[src/rtl/multi_project_mux.sv]
// multi_project_mux: Wishbone-selected pad/irq mux over NUM_PROJ designs with isolated, sequenced handover
module multi_project_mux #(
  parameter int          NUM_PROJ     = 4,
  parameter int          IO_W         = 38,
  parameter int          IRQ_W        = 3,
  parameter logic [31:0] CFG_BASE     = 32'h3000_0000,
  parameter int          GUARD_CYCLES = 16,
  parameter int          DEFAULT_PROJ = 0
) (
  input  logic                       wb_clk_i,
  input  logic                       wb_rst_n,
  input  logic                       wbs_cyc_i,
  input  logic                       wbs_stb_i,
  input  logic                       wbs_we_i,
  input  logic [31:0]                wbs_adr_i,
  input  logic [31:0]                wbs_dat_i,
  input  logic [3:0]                 wbs_sel_i,
  output logic                       wbs_ack_o,
  output logic [31:0]                wbs_dat_o,
  input  logic [IO_W-1:0]            io_in,
  output logic [IO_W-1:0]            io_out,
  output logic [IO_W-1:0]            io_oeb,
  output logic [IRQ_W-1:0]           user_irq,
  output logic [NUM_PROJ*IO_W-1:0]   proj_io_in,
  input  logic [NUM_PROJ*IO_W-1:0]   proj_io_out,
  input  logic [NUM_PROJ*IO_W-1:0]   proj_io_oeb,
  input  logic [NUM_PROJ*IRQ_W-1:0]  proj_irq,
  output logic [NUM_PROJ-1:0]        proj_rst_n
);
  typedef enum logic [1:0] {ACTIVE, ISOLATE, RELEASE} state_t;
  state_t state, state_n;
  logic [3:0] sel, sel_n, pend, pend_n;
  logic [15:0] guard, guard_n, cnt, cnt_n;
  logic [1:0] rel, rel_n;
  logic err, err_n, busy, hit, wr;
  logic [31:0] rd;
  logic unused_ok;
  assign unused_ok = ^{wbs_sel_i, wbs_adr_i[1:0]};
  assign busy = state != ACTIVE;
  // ack blocks a second hit in its own cycle, so held strobes never double-ack
  assign hit = wbs_cyc_i & wbs_stb_i & (wbs_adr_i[31:4] == CFG_BASE[31:4]) & ~wbs_ack_o;
  assign wr = hit & wbs_we_i;
  assign rd = wbs_adr_i[3:2] == 2'd0 ? {28'd0, sel} :
              wbs_adr_i[3:2] == 2'd1 ? {20'd0, pend, 6'd0, err, busy} :
              wbs_adr_i[3:2] == 2'd2 ? {16'd0, guard} : 32'd0;
  always_comb begin
    state_n = state;
    cnt_n   = cnt;
    rel_n   = rel;
    sel_n   = sel;
    pend_n  = pend;
    err_n   = err;
    guard_n = guard;
    if (state == ISOLATE) begin
      cnt_n = cnt - 16'd1;
      if (cnt <= 16'd1) begin
        state_n = RELEASE;
        sel_n   = pend;
        rel_n   = 2'b00;
      end
    end
    if (state == RELEASE) begin
      rel_n = {rel[0], 1'b1};
      state_n = rel[0] ? ACTIVE : RELEASE;
    end
    if (wr && wbs_adr_i[3:2] == 2'd0) begin
      if (busy || wbs_dat_i >= 32'(NUM_PROJ))
        err_n = 1'b1;
      else if (wbs_dat_i[3:0] != sel) begin
        pend_n  = wbs_dat_i[3:0];
        state_n = ISOLATE;
        cnt_n   = guard;
        rel_n   = 2'b00;
      end
    end
    if (wr && wbs_adr_i[3:2] == 2'd1 && wbs_dat_i[1])
      err_n = 1'b0;
    if (wr && wbs_adr_i[3:2] == 2'd2)
      guard_n = wbs_dat_i[15:0] == 16'd0 ? 16'd1 : wbs_dat_i[15:0];
  end
  always_ff @(posedge wb_clk_i or negedge wb_rst_n) begin
    if (!wb_rst_n) begin
      state     <= ISOLATE;
      cnt       <= 16'(GUARD_CYCLES);
      rel       <= 2'b00;
      sel       <= 4'(DEFAULT_PROJ);
      pend      <= 4'(DEFAULT_PROJ);
      err       <= 1'b0;
      guard     <= 16'(GUARD_CYCLES);
      wbs_ack_o <= 1'b0;
      wbs_dat_o <= 32'd0;
    end else begin
      state     <= state_n;
      cnt       <= cnt_n;
      rel       <= rel_n;
      sel       <= sel_n;
      pend      <= pend_n;
      err       <= err_n;
      guard     <= guard_n;
      wbs_ack_o <= hit;
      wbs_dat_o <= hit && !wbs_we_i ? rd : 32'd0;
    end
  end
  // pads are driven only in ACTIVE; the new design leaves reset one cycle earlier
  always_comb begin
    io_out     = '0;
    io_oeb     = '1;
    user_irq   = '0;
    proj_io_in = '0;
    proj_rst_n = '0;
    if (state == ACTIVE) begin
      io_out   = proj_io_out[int'(sel)*IO_W +: IO_W];
      io_oeb   = proj_io_oeb[int'(sel)*IO_W +: IO_W];
      user_irq = proj_irq[int'(sel)*IRQ_W +: IRQ_W];
      proj_io_in[int'(sel)*IO_W +: IO_W] = io_in;
    end
    for (int k = 0; k < NUM_PROJ; k++)
      proj_rst_n[k] = int'(sel) == k && (state == ACTIVE || (state == RELEASE && rel[0]));
  end
endmodule
[config.mk]
export PLATFORM = asap7
export DESIGN_NAME = multi_project_mux
export DESIGN_NICKNAME = d
export VERILOG_FILES = /design/src/rtl/multi_project_mux.sv
export SDC_FILE = /design/constraint.sdc
export NUM_CORES = 1
export LEC_CHECK = 0
export BUFFER_PORTS_ARGS = -buffer_cell BUFx3_ASAP7_75t_R
export CAP_MARGIN = 20
export CORE_AREA = 1 1 22.5 22.7
export CORNER = BC
export CTS_CLUSTER_SIZE = 24
export DETAILED_ROUTE_END_ITERATION = 10
export DIE_AREA = 0 0 23.5 23.7
export PLACE_DENSITY = 0.65
export SYNTH_ARGS = -nofsm -noshare
export SYNTH_HDL_FRONTEND = slang
export SYNTH_SLANG_ARGS = --single-unit
export TNS_END_PERCENT = 1
[constraint.sdc]
# times in ps, capacitances in fF
create_clock -name wb_clk_i -period 780 [get_ports wb_clk_i]
set_clock_uncertainty 15 [all_clocks]
set_input_delay 78 -clock wb_clk_i [delete_from_list [all_inputs] [get_ports wb_clk_i]]
set_output_delay 78 -clock wb_clk_i [all_outputs]
set_load 2 [all_outputs]
== Yosys cells after proc, flatten, opt, wreduce, memory -nomap -nowiden ==
Index checks and enable logic that the tools add are counted.

* Register bits: 62
* Bits of input ports: 427
* Output and inout port bits: 268
* Word-level logic and storage cells: 88

* Add/subtract/negate cells: 2
* Multipliers: 2
* Magnitude comparators: 2
* Eq/ne operators: 9
* Shift operators: 5
* Muxes and demuxes: 29
* Bitwise logic cells: 7
* Reduce and logical (&&, ||, !) cells: 23

{| class="wikitable"
|+ Operators with widths
! cell !! count
|-
| variable part select 152 x 32 -> 38 bit || 2
|-
| AND 152 bit || 1
|-
| two-way mux 152 bit || 1
|-
| variable shift 38 x 33 -> 152 bit, first input constant || 1
|-
| variable part select 38 x 33 -> 152 bit || 1
|-
| two-way mux 16 bit || 9
|-
| two-way mux 38 bit || 2
|-
| negation 10 -> 33 bit || 1
|-
| greater-or-equal comparator 32 x 3 -> 1 bit, second input constant || 1
|-
| equality test 28 x 26 -> 1 bit, second input constant || 1
|-
| two-way mux 2 bit || 13
|-
| less-or-equal comparator 16 x 1 -> 1 bit, second input constant || 1
|-
| zero test 16 bit || 1
|-
| subtractor 16 x 1 -> 16 bit, second input constant || 1
|-
| variable part select 12 x 7 -> 3 bit || 1
|-
| logical AND 1 bit || 10
|-
| multiplier 4 x 5 -> 9 bit, second input constant || 1
|-
| equality test 4 x 3 -> 1 bit, second input constant || 2
|-
| multiplier 4 x 2 -> 6 bit, second input constant || 1
|-
| nonzero test 2 bit || 3
|-
| AND 1 bit || 4
|-
| equality test 2 x 1 -> 1 bit, second input constant || 2
|-
| equality test 2 bit, second input constant || 2
|-
| equality test 4 x 2 -> 1 bit, second input constant || 1
|-
| 10 further kinds || 16
|}

== Logic depth before layout (Yosys ltp) ==
Gate-level depths: netlist of run 1.

* Word-level depth: 8
* Mapped depth: 9

== Worst setup path after synthesis of run 1 ==
Ideal clock, no wire load.

* Path type: flip-flop to output port
* From: reg sel[3]
* To: out proj_io_in[128]
* Arrival: 235.1 ps
* Slack: 451.9 ps
* Cell stages (with the launch flop): 9
* Path through: DFFASRHQNx1 > BUFx3 > OR3x2 > BUFx2 > BUFx2 > OA211x2 > AO211x2 > OA211x2 > OA21x2

* Longest elaborated chain between the ends: 5
* Elaborated cells between the ends (all ways): 6
* Those cells by class: 1 x add/sub; 1 x mul; 2 x shift; 1 x mux; 1 x bitwise

{| class="wikitable"
|+ RTL lines
! item !! line !! text
|-
| start, declared || 32 || <nowiki>logic [3:0] sel, sel_n, pend, pend_n;</nowiki>
|-
| start signal, assigned || 86 || <nowiki>sel <= 4'(DEFAULT_PROJ);</nowiki>
|-
| start signal, assigned || 96 || <nowiki>sel <= sel_n;</nowiki>
|-
| multiplier 4 x 5 -> 9 bit * || 115 || <nowiki>proj_io_in[int'(sel)*IO_W +: IO_W] = io_in;</nowiki>
|-
| negation 10 -> 33 bit * || 115 ||
|-
| variable part select 38 x 33 -> 152 bit / variable shift 38 x 33 -> 152 bit (equally long branches) || 115 ||
|-
| AND 152 bit (no line) * || -- ||
|-
| two-way mux 152 bit * || 111 || <nowiki>if (state == ACTIVE) begin</nowiki>
|-
| end, declared || 24 || <nowiki>output logic [NUM_PROJ*IO_W-1:0] proj_io_in,</nowiki>
|}

Every way passes the cells marked *; elsewhere a longest branch is shown, timed or not.

== Worst setup path after layout of run 1 ==
* From: reg sel[0]
* To: out proj_io_in[63]

Same word-level chain as after synthesis.

==> Flow_metrics.wiki, run 1 <==
{| class="wikitable"
! Metric !! Value
|-
| RSZ-0062 raised after global routing || no
|-
| Clock tree from TritonCTS || done
|-
| Max_cap viols || 0
|-
| CP Capture Type || output pin
|-
| Worst hold path class || input pin to asynchronous set/reset pin
|-
| Count of state elements after synthesis || 61
|-
| Clock buffer count from CTS || 9
|-
| Final count of hold timing violations || 0
|-
| Antenna Cells || 0
|-
| Height of the die || 23.7 µm
|-
| Routed vias/inst || 7.73
|-
| Internal power of the cells || 243 µW
|-
| Maximum VDD drop || 0.00104 V
|-
| Row count || 80
|-
| Pwr per Cell Area || about 1500 nW/µm²
|-
| Mapped Area || 154 µm²
|-
| Leakage power total || 0.163 µW
|-
| Highest cell delay on the worst timing path || ~110 ps
|-
| Residual DRC count || 0
|-
| Routed Antenna Nets || 0
|-
| Distinct cell type count after synthesis || 36
|-
| Routability congestion estimate from global placement || 0.624
|-
| Largest delay share family, worst path || buffers and inverters
|-
| Crit path time final || 590 ps
|-
| DRT Wirelength || 6320 µm
|-
| Worst reg2reg setup slack || 322 ps
|-
| Fraction of synthesized cell area taken by the top area cell type || 0.180
|-
| Overall track demand over capacity in global routing || 0.128
|-
| Cts repair resizes || 0
|-
| Required time reported for the critical path endpoint || around 700 ps
|-
| Crit-path cells || INVx3 > BUFx16f > OR2x2 > AO32x1 > OA211x2 > OR3x1 > AND2x2 > BUFx3
|-
| Maximum fanout along the worst path || 61
|-
| Cell with the largest stage delay on the worst path || DFFASRHQNx1_ASAP7_75t_R
|-
| Worst r2r src || sel[0]$_DFFE_PN0P_
|-
| Pin count of the biggest net entering global routing || 88
|-
| Count of pins over their slew limit || 0
|-
| Overall die area || around 560 µm²
|-
| Async set or reset register ratio after synthesis || 1.00
|-
| Worst slew margin relative to its limit || 0.309
|-
| CTS clk-pin slew, worst paths || 11 ps
|-
| Crit path buf inv count || 3
|-
| GR Overflow Total || 0
|-
| Most used standard cells in the synthesized netlist || 316 x AND2x2_ASAP7_75t_R, 245 x AO21x1_ASAP7_75t_R, 162 x BUFx2_ASAP7_75t_R
|-
| Setup repair bufs after CTS || 0
|-
| Estimated wirelength of the detail-placed design || 5020 µm
|-
| CP Depth || 8
|-
| Switching power summed over all nets || between 70 and 80 µW
|-
| DR WL/cell || about 2.8 µm
|-
| Clk sinks || 61
|-
| Insertion delay to the later sink of the worst-skew pair || 40 ps
|-
| Layout net count || 2487
|-
| Signal arrival time at the worst endpoint || 497 ps
|-
| Number of buffers added on ports || 672
|-
| Most frequent cell after synthesis || AND2x2_ASAP7_75t_R
|-
| Number of primary I/O pins || 695
|-
| Setup-failing EPs final || 0
|-
| Starting Density || 0.332
|-
| Pre-Repair DR Iteration Count || 4
|-
| Worst Max-Slew Pin Slew || 221 ps
|-
| Cell count after synthesis || 1457
|-
| Buffers from clock root to sink, at most || 2
|-
| Share of layout cells above drive strength 1 || 0.632
|-
| Part of the power in registers || 0.278
|-
| Share of total power in the clock network || 0.395
|-
| Final hold slack || 32.8 ps
|-
| Vias || between 15k and 20k
|-
| Area overhead of the layout relative to synthesis || 38.0%
|-
| Critical path class || flip-flop to output pin
|-
| Critical path startpoint category || flip-flop
|-
| H-Tree Level Count || 3
|-
| Placeable Area || 463 µm²
|-
| Period utilisation layout || 0.756
|-
| First-pass GRT wire length || 9040 µm
|-
| Sum of negative setup slack || 0 ps
|-
| Violation count after the first detailed-route iteration || 383
|-
| Startpoint of the most critical setup path || sel[0]$_DFFE_PN0P_
|-
| Fraction of power consumed by combinational cells || 0.328
|-
| Leading post-synthesis cells by cell area || AND2x2_ASAP7_75t_R 18%, DFFASRHQNx1_ASAP7_75t_R 15%, AO21x1_ASAP7_75t_R 14%
|-
| Hold-fix buffers, CTS || 0
|-
| Endpoint of the worst register-to-register path || cnt[6]$_DFF_PN0_
|-
| Crit path to || proj_io_in[63]
|-
| Proportion of total power due to net switching || 0.247
|-
| Run status || finished, final reports clean
|-
| Mean post-synth cell area || 0.106 µm²
|-
| Sequential-to-total area share from yosys stat || 0.150
|-
| Most area-hungry cell type in the Yosys netlist || AND2x2_ASAP7_75t_R
|-
| Die outline width || between 20 and 25 µm
|-
| Maximum clock frequency || about 1700 MHz
|-
| Number of cells traversed by the worst register-to-register path || 8
|-
| Vias in the first global route || 15.8k
|-
| Clk root buf || BUFx8_ASAP7_75t_R
|-
| Most used flip-flop cell after synthesis || DFFASRHQNx1_ASAP7_75t_R
|-
| Synth warn || 1
|}
[power by group through the flow]
stage	clock network (µW)	logic (µW)	registers [µW]
floorplan	0	32.5	91.4
global placement	0	104	91.5
CTS	128	105	89.5
global route	131	110	89.5
finish	127	106	89.6
detailed placement	0	105	91.5
[logic make-up (layout without fill, tap and decap cells)]
family / Yosys count / count (layout) / share of synthesized area
flops: 61 / 61 / 0.150
compound gates: 495 / 495 / 0.339
buf+inv: 201 / 734 / 0.0898
xor+xnor: 28 / 28 / 0.0292
simple gates: 670 / 670 / 0.391
other cells: 2 / 77 / 0.000569
[worst min-delay path by stage]
stage / slack [ps] / endpoint
finish: 33 / wbs_dat_o[1]$_DFF_PN0_
global route: 34 / err$_DFFE_PN0P_
CTS: 33 / wbs_dat_o[7]$_DFF_PN0_
detailed placement: 33 / wbs_dat_o[4]$_DFF_PN0_
global placement: 33 / wbs_dat_o[15]$_DFF_PN0_
floorplan: 28 / pend[2]$_DFFE_PN0P_
[sequential cells by signal (all words and copies together), names as in the netlist]
signal	flops
wbs_dat_o	16
state	2
err	1
cnt	16
rel	1
pend	4
wbs_ack_o	1
sel	4
guard	16
[layer usage]
metal  routed length, µm  up-vias  track usage
M3                  2650     1528        0.231
M7                     0        -            0
M6                     1        0            0
M2                  2210     8878        0.289
M1                     -     6298            -
M5                   601        6       0.0621
M4                   855      499       0.0483
[area by class of cell]
cell class              instances  area [µm²]
clock inverters                 2       0.160
fillers                      2522         251
repair buffers                683        60.2
inverters                      35        1.59
flip-flops and latches         61        23.1
clock buffers                  14        2.45
multi-input cells            1193         117
tie cells                      77        3.37
well taps                     160        4.67
[placed cells by master, fill, tap and decap left out, types with 24 or more instances in the layout]
| master | instances |
|---|---|
| AO22x1_ASAP7_75t_R | 48 |
| AND4x1_ASAP7_75t_R | 38 |
| INVx1_ASAP7_75t_R | 33 |
| NAND2x1_ASAP7_75t_R | 31 |
| OA21x2_ASAP7_75t_R | 65 |
| OA211x2_ASAP7_75t_R | 93 |
| OR2x2_ASAP7_75t_R | 82 |
| AO21x1_ASAP7_75t_R | 245 |
| TIEHIx1_ASAP7_75t_R | 61 |
| OR4x1_ASAP7_75t_R | 24 |
| BUFx3_ASAP7_75t_R | 681 |
| AND2x2_ASAP7_75t_R | 316 |
| DFFASRHQNx1_ASAP7_75t_R | 61 |
| NOR2x1_ASAP7_75t_R | 35 |
| AND3x1_ASAP7_75t_R | 105 |
[stage by stage]
| step | total power, µW | worst slack [ps] | area (µm²) | instances | utilization |
|---|---|---|---|---|---|
| after floorplan | 124 | 452 | 157 | 1532 | - |
| after global placement | 196 | 227 | 209 | 2207 | 0.452 |
| after detailed placement | 197 | 244 | 209 | 2208 | 0.452 |
| after CTS | 323 | 200 | 212 | 2224 | 0.458 |
| after global routing | 331 | 174 | 212 | 2225 | 0.458 |
| final | 323 | 190 | 212 | 2225 | 0.458 |
Note: power is estimated with default switching activity, not from simulation.
==> inputs of run 2 (changes only) <==
--- a/config.mk
+++ b/config.mk
@@ -7,12 +7,12 @@
 export LEC_CHECK = 0
 export BUFFER_PORTS_ARGS = -buffer_cell BUFx3_ASAP7_75t_R
 export CAP_MARGIN = 20
-export CORE_AREA = 1 1 22.5 22.7
+export CORE_AREA = 1 1 23.1 23.3
 export CORNER = BC
 export CTS_CLUSTER_SIZE = 24
 export DETAILED_ROUTE_END_ITERATION = 10
-export DIE_AREA = 0 0 23.5 23.7
-export PLACE_DENSITY = 0.65
+export DIE_AREA = 0 0 24.1 24.3
+export PLACE_DENSITY = 0.64
 export SYNTH_ARGS = -nofsm -noshare
 export SYNTH_HDL_FRONTEND = slang
 export SYNTH_SLANG_ARGS = --single-unit
==> constraint.sdc (replaced) <==
# times in ps, capacitances in fF
create_clock -name wb_clk_i -period 480 [get_ports wb_clk_i]
set_clock_uncertainty 15 [all_clocks]
set_input_delay 48 -clock wb_clk_i [delete_from_list [all_inputs] [get_ports wb_clk_i]]
set_output_delay 48 -clock wb_clk_i [all_outputs]
set_load 2 [all_outputs]
==> Flow_metrics.wiki, run 2 (synthesis gave the netlist of run 1 again) <==
{| class="wikitable"
! Metric !! Value
|-
| Routed Antenna Nets || 0
|-
| Most frequent cells in the layout || 688 x BUFx3_ASAP7_75t_R, 316 x AND2x2_ASAP7_75t_R, 245 x AO21x1_ASAP7_75t_R
|-
| Worst slew margin relative to its limit || 0.358
|-
| Hold-fix buffers, CTS || 0
|-
| Starting Density || 0.315
|-
| Pin count of the biggest net entering global routing || 163
|-
| Count of fill cells added during filler insertion || 2610
|-
| GRT M3 Usage || 0.219
|-
| Fraction of M4 tracks used by global routing || 0.0632
|-
| Worst r2r src || sel[0]$_DFFE_PN0P_
|-
| Worst hold path class || input pin to flip-flop
|-
| Pre-Repair DR Iteration Count || 4
|-
| Insertion delay to the later sink of the worst-skew pair || 41 ps
|-
| Buffers from clock root to sink, at most || 2
|-
| Violation count after the first detailed-route iteration || between 300 and 400
|-
| Area overhead of the layout relative to synthesis || 38.5%
|-
| Share of layout cells above drive strength 1 || 0.634
|-
| Setup repair bufs after CTS || 0
|-
| CTS clk-pin slew, worst paths || approximately 12 ps
|-
| Most repeated library cell on the critical path || AND2x2_ASAP7_75t_R
|-
| Clock buffer count from CTS || 9
|-
| Maximum fanout along the worst path || 40
|-
| CP Capture Type || output pin
|-
| Registers with the most flip-flops || cnt: 16 flops, guard: 16 flops, wbs_dat_o: 16 flops
|-
| Residual DRC count || 0
|-
| Period utilisation layout || 0.909
|-
| Worst Max-Slew Pin Slew || 206 ps
|-
| Clock tree from TritonCTS || done
|-
| Required time reported for the critical path endpoint || 417 ps
|-
| M2 routing resource usage after global routing || 0.279
|-
| Startpoint of the tightest hold check path || wbs_adr_i[2]
|-
| GR Overflow Total || 0
|-
| Maximum clock frequency || 2290 MHz
|-
| DRT Wirelength || 6530 µm
|-
| Number of buffers added on ports || 672
|-
| First-pass GRT wire length || 9210 µm
|-
| Vias || 17.3k
|-
| Die outline width || 24.1 µm
|-
| DR WL/cell || 2.92 µm
|-
| Cts repair resizes || 0
|-
| Post-place setup slack || approximately 85 ps
|-
| Count of pins over their slew limit || 0
|-
| Total Power || 513 µW
|-
| Most Used Layer, Global Route || M2
|-
| Crit-path cells || XOR2x2 > AND2x2 > AND3x1 > OR4x1 > AO22x1 > AND2x2 > BUFx3
|-
| Overall die area || 586 µm²
|-
| Highest cell delay on the worst timing path || 86 ps
|-
| Setup WS post-layout || 43.5 ps
|-
| Sum of negative setup slack || 0 ps
|-
| Most frequent standard cell in the layout excluding fill and tap cells || BUFx3_ASAP7_75t_R
|-
| Pwr per Cell Area || 2410 nW/µm²
|-
| RSZ-0062 raised after global routing || no
|-
| Final count of hold timing violations || 0
|-
| Placed Cells incl. Taps || 2223
|-
| Final Instance Count excl. Fillers || 2239
|-
| Row count || 82
|-
| Setup-failing EPs final || 0
|-
| Estimated wirelength of the detail-placed design || 5220 µm
|-
| Run status || finished, final reports clean
|-
| Routability congestion estimate from global placement || 0.607
|-
| Signal arrival time at the worst endpoint || 373 ps
|-
| Overall track demand over capacity in global routing || 0.126
|-
| Clk root buf || BUFx8_ASAP7_75t_R
|-
| Critical path class || flip-flop to output pin
|-
| Critical path startpoint category || flip-flop
|-
| Cell with the largest stage delay on the worst path || DFFASRHQNx1_ASAP7_75t_R
|-
| Clk sinks || 61
|-
| Maximum VDD drop || approximately 0.0015 V
|-
| Leakage power total || 0.164 µW
|-
| Antenna Cells || 0
|-
| Vias in the first global route || 15.7k
|-
| Height of the die || around 24 µm
|-
| H-Tree Level Count || 3
|-
| Layout net count || 2497
|-
| Max_cap viols || 0
|-
| Startpoint of the most critical setup path || sel[2]$_DFFE_PN0P_
|-
| Placeable Area || around 490 µm²
|-
| Crit path time final || 436 ps
|-
| Routed vias/inst || 7.73
|-
| Number of primary I/O pins || roughly 700
|}
[run 2: cell types whose count changed in the layout (fill, tap and decap cells not counted), sizes merged]
cell,change
BUF,+8
INV,+2
[run 2: where the power goes]
group          leakage, µW  internal (µW)  switching (µW)
sequential         0.00736            145     0.000000692
clock              0.00205            115            79.8
combinational        0.154            116            55.8
[run 2: stage by stage]
| step | area [µm²] | utilization | hold WS, ps |
|---|---|---|---|
| 6_report | 213 | 0.437 | 3.44 |
| 5_1_grt | 213 | 0.437 | 1.37 |
| 4_1_cts | 213 | 0.437 | 2.73 |
| 3_5_place_dp | 211 | 0.432 | 33.1 |
| 3_3_place_gp | 211 | 0.432 | 32.8 |
| 2_1_floorplan | 157 | - | 7.21 |
[run 2: per-layer routing]
| layer | up-vias | routed length [µm] |
|---|---|---|
| M2 | 8826 | 2260 |
| M6 | 4 | 0 |
| M7 | - | 0 |
| M3 | 1624 | 2690 |
| M1 | 6318 | - |
| M5 | 10 | 618 |
| M4 | 527 | 955 |
[run 2: path summary, 6_finish.rpt]
path | endpoint | slack [ps] | depth (start not counted)
setup / recovery | proj_io_in[73] | 44 | 7
hold / removal | err$_DFFE_PN0P_ | 3 | 2
setup reg to reg | cnt[6]$_DFF_PN0_ | 80 | 7
hold reg to reg | wbs_dat_o[15]$_DFF_PN0_ | 34 | 1
max in group asynchronous | cnt[4]$_DFF_PN1_ | 365 | 1
min in group asynchronous | wbs_ack_o$_DFF_PN0_ | 15 | 1
[run 2: critical path, delay by kind of cell (launching register included)]
family	cells	cell delay, ps
AO/OA/AOI/OAI	1	29
XOR/XNOR	1	62
buffers and inverters	1	14
flip-flops	1	86
AND/OR/NAND/NOR	4	114
[run 2: area by class of cell]
type | instances | area [µm²] | share of cell area
Clock buffer | 12 | 2.06 | 0.00965
Tap cell | 164 | 4.78 | 0.0225
Multi-Input combinational cell | 1193 | 117 | 0.548
Sequential cell | 61 | 23.1 | 0.109
Clock inverter | 4 | 0.350 | 0.00164
Timing Repair Buffer | 693 | 60.9 | 0.286
Inverter | 35 | 1.59 | 0.00746
Tie cell | 77 | 3.37 | 0.0158
==> inputs of run 3 (changes only) <==
--- a/config.mk
+++ b/config.mk
@@ -7,12 +7,12 @@
 export LEC_CHECK = 0
 export BUFFER_PORTS_ARGS = -buffer_cell BUFx3_ASAP7_75t_R
 export CAP_MARGIN = 20
-export CORE_AREA = 1 1 23.1 23.3
+export CORE_AREA = 1 1 22.5 22.7
 export CORNER = BC
 export CTS_CLUSTER_SIZE = 24
 export DETAILED_ROUTE_END_ITERATION = 10
-export DIE_AREA = 0 0 24.1 24.3
-export PLACE_DENSITY = 0.64
+export DIE_AREA = 0 0 23.5 23.7
+export PLACE_DENSITY = 0.65
 export SYNTH_ARGS = -nofsm -noshare
 export SYNTH_HDL_FRONTEND = slang
 export SYNTH_SLANG_ARGS = --single-unit
==> constraint.sdc (replaced) <==
# times in ps, capacitances in fF
create_clock -name wb_clk_i -period 531 [get_ports wb_clk_i]
set_clock_uncertainty 15 [all_clocks]
set_input_delay 53.1 -clock wb_clk_i [delete_from_list [all_inputs] [get_ports wb_clk_i]]
set_output_delay 53.1 -clock wb_clk_i [all_outputs]
set_load 2 [all_outputs]
==> Flow_metrics.wiki, run 3 (synthesis gave the netlist of run 1 again) <==
{| class="wikitable"
! Metric !! Value
|-
| Number of primary I/O pins || 695
|-
| Layout net count || around 2.5k
|-
| Starting Density || 0.332
|-
| Overall die area || 557 µm²
|-
| Maximum fanout along the worst path || a little over 70
|-
| Number of buffers added on ports || 672
|-
| Worst hold path class || input pin to flip-flop
|-
| Max_cap viols || 0
|-
| Crit path time final || between 400 and 500 ps
|-
| Setup-failing EPs final || 0
|-
| Antenna Cells || 0
|-
| Crit-path cells || INVx3 > OR2x2 > AO33x2 > OA31x2 > AO21x1 > AND2x2 > BUFx3
|-
| Pwr per Cell Area || between 2000 and 2500 nW/µm²
|-
| Routed Antenna Nets || 0
|-
| Most frequent cells in the layout || 684 x BUFx3_ASAP7_75t_R, 316 x AND2x2_ASAP7_75t_R, 245 x AO21x1_ASAP7_75t_R
|-
| Worst Max-Slew Pin Slew || ~270 ps
|-
| Most frequent standard cell in the layout excluding fill and tap cells || BUFx3_ASAP7_75t_R
|-
| Setup repair bufs after CTS || 0
|-
| Largest delay share family, worst path || simple AND/OR/NAND/NOR gates
|-
| CTS clk-pin slew, worst paths || 12 ps
|-
| Signal arrival time at the worst endpoint || between 400 and 500 ps
|-
| Maximum VDD drop || about 0.0016 V
|-
| Vias || 17.2k
|-
| Period utilisation layout || 0.911
|-
| Buffers from clock root to sink, at most || 2
|-
| GR Overflow Total || 0
|-
| RSZ-0062 raised after global routing || no
|-
| Share of layout cells above drive strength 1 || 0.633
|-
| Highest cell delay on the worst timing path || 91 ps
|-
| Leakage power total || about 0.16 µW
|-
| Critical path startpoint category || flip-flop
|-
| Overall track demand over capacity in global routing || 0.129
|-
| Clk root buf || BUFx8_ASAP7_75t_R
|-
| Insertion delay to the later sink of the worst-skew pair || 41 ps
|-
| Run status || finished, final reports clean
|-
| Cts repair resizes || 0
|-
| Worst slew margin relative to its limit || 0.169
|-
| H-Tree Level Count || 3
|-
| Die outline width || ~24 µm
|-
| Pre-Repair DR Iteration Count || 4
|-
| Cell with the largest stage delay on the worst path || OR2x2_ASAP7_75t_R
|-
| Required time reported for the critical path endpoint || 463 ps
|-
| Sum of negative setup slack || 0 ps
|-
| Violation count after the first detailed-route iteration || 373
|-
| Residual DRC count || 0
|-
| Critical path class || flip-flop to output pin
|-
| Routability congestion estimate from global placement || between 0.6 and 0.7
|-
| Vias in the first global route || around 16k
|-
| Clock buffer count from CTS || 9
|-
| Height of the die || ~24 µm
|-
| Routed vias/inst || approximately 7.7
|-
| Placed Cells incl. Taps || 2213
|-
| DR WL/cell || 2.86 µm
|-
| Final Instance Count excl. Fillers || 2229
|-
| Maximum clock frequency || 2070 MHz
|-
| CP Capture Type || output pin
|-
| First-pass GRT wire length || 9100 µm
|-
| Clock tree from TritonCTS || done
|-
| Row count || 80
|-
| Count of pins over their slew limit || 0
|-
| Registers with the most flip-flops || cnt: 16 flops, guard: 16 flops, wbs_dat_o: 16 flops
|-
| Area overhead of the layout relative to synthesis || 37.8%
|-
| Final count of hold timing violations || 0
|-
| Placeable Area || 463 µm²
|-
| Hold-fix buffers, CTS || 0
|-
| Clk sinks || a little over 60
|-
| DRT Wirelength || 6380 µm
|-
| Estimated wirelength of the detail-placed design || 5060 µm
|-
| Pin count of the biggest net entering global routing || 122
|-
| Crit path buf inv count || 2
|}
[run 3: final cells by class]
type | count | area, µm²
well taps | 160 | 4.67
clock buffers | 9 | 1.57
clock inverters | 7 | 0.612
repair buffers | 687 | 60.3
fillers | 2571 | 251
multi-input cells | 1193 | 117
flip-flops and latches | 61 | 23.1
tie cells | 77 | 3.37
inverters | 35 | 1.59
[run 3: where the power goes]
group,internal [µW],total (µW),switching [µW]
combinational,105,155,49.8
clock,84.6,162,77.4
sequential,131,131,0.000000598
[run 3: final timing paths]
| path | startpoint | cells past startpoint | slack [ps] | endpoint |
|---|---|---|---|---|
| min in group asynchronous | wb_rst_n | 1 | 20 | wbs_dat_o[4]$_DFF_PN0_ |
| hold reg to reg | guard[15]$_DFFE_PN0P_ | 1 | 32 | wbs_dat_o[15]$_DFF_PN0_ |
| setup reg to reg | sel[2]$_DFFE_PN0P_ | 8 | 154 | pend[1]$_DFFE_PN0P_ |
| max in group asynchronous | wb_rst_n | 1 | 417 | state[0]$_DFF_PN1_ |
| hold / removal | wbs_adr_i[2] | 2 | 9 | err$_DFFE_PN0P_ |
| setup / recovery | sel[0]$_DFFE_PN0P_ | 7 | 47 | proj_io_in[130] |
[run 3: layer usage]
metal	global-route usage	wire length [µm]	vias up
M3	0.233	2690	1524
M1	-	-	6306
M6	0	4	0
M7	0	0	-
M4	0.0447	824	509
M2	0.295	2250	8847
M5	0.0644	613	2
[run 3: per-stage QoR]
stage | area [µm²] | hold WS (ps) | util | setup WS, ps | total power, µW
6_report | 212 | 9.36 | 0.458 | 47.2 | 448
5_1_grt | 212 | 9.02 | 0.458 | 31.4 | 461
4_1_cts | 212 | 8.70 | 0.458 | 42.7 | 448
3_5_place_dp | 210 | 32.5 | 0.453 | 85.5 | 289
3_3_place_gp | 210 | 33.2 | 0.453 | 87.5 | 288
2_1_floorplan | 157 | 12.3 | - | 228 | 182
[run 3: worst register-to-register path, stage by stage (launching register included)]
cell                     delay [ps]
DFFASRHQNx1_ASAP7_75t_R          48
BUFx6f_ASAP7_75t_R               27
XOR2x2_ASAP7_75t_R               78
AND4x1_ASAP7_75t_R               17
OR5x1_ASAP7_75t_R                30
OR5x1_ASAP7_75t_R                71
BUFx3_ASAP7_75t_R                48
NAND2x1_ASAP7_75t_R              14
OA21x2_ASAP7_75t_R               17
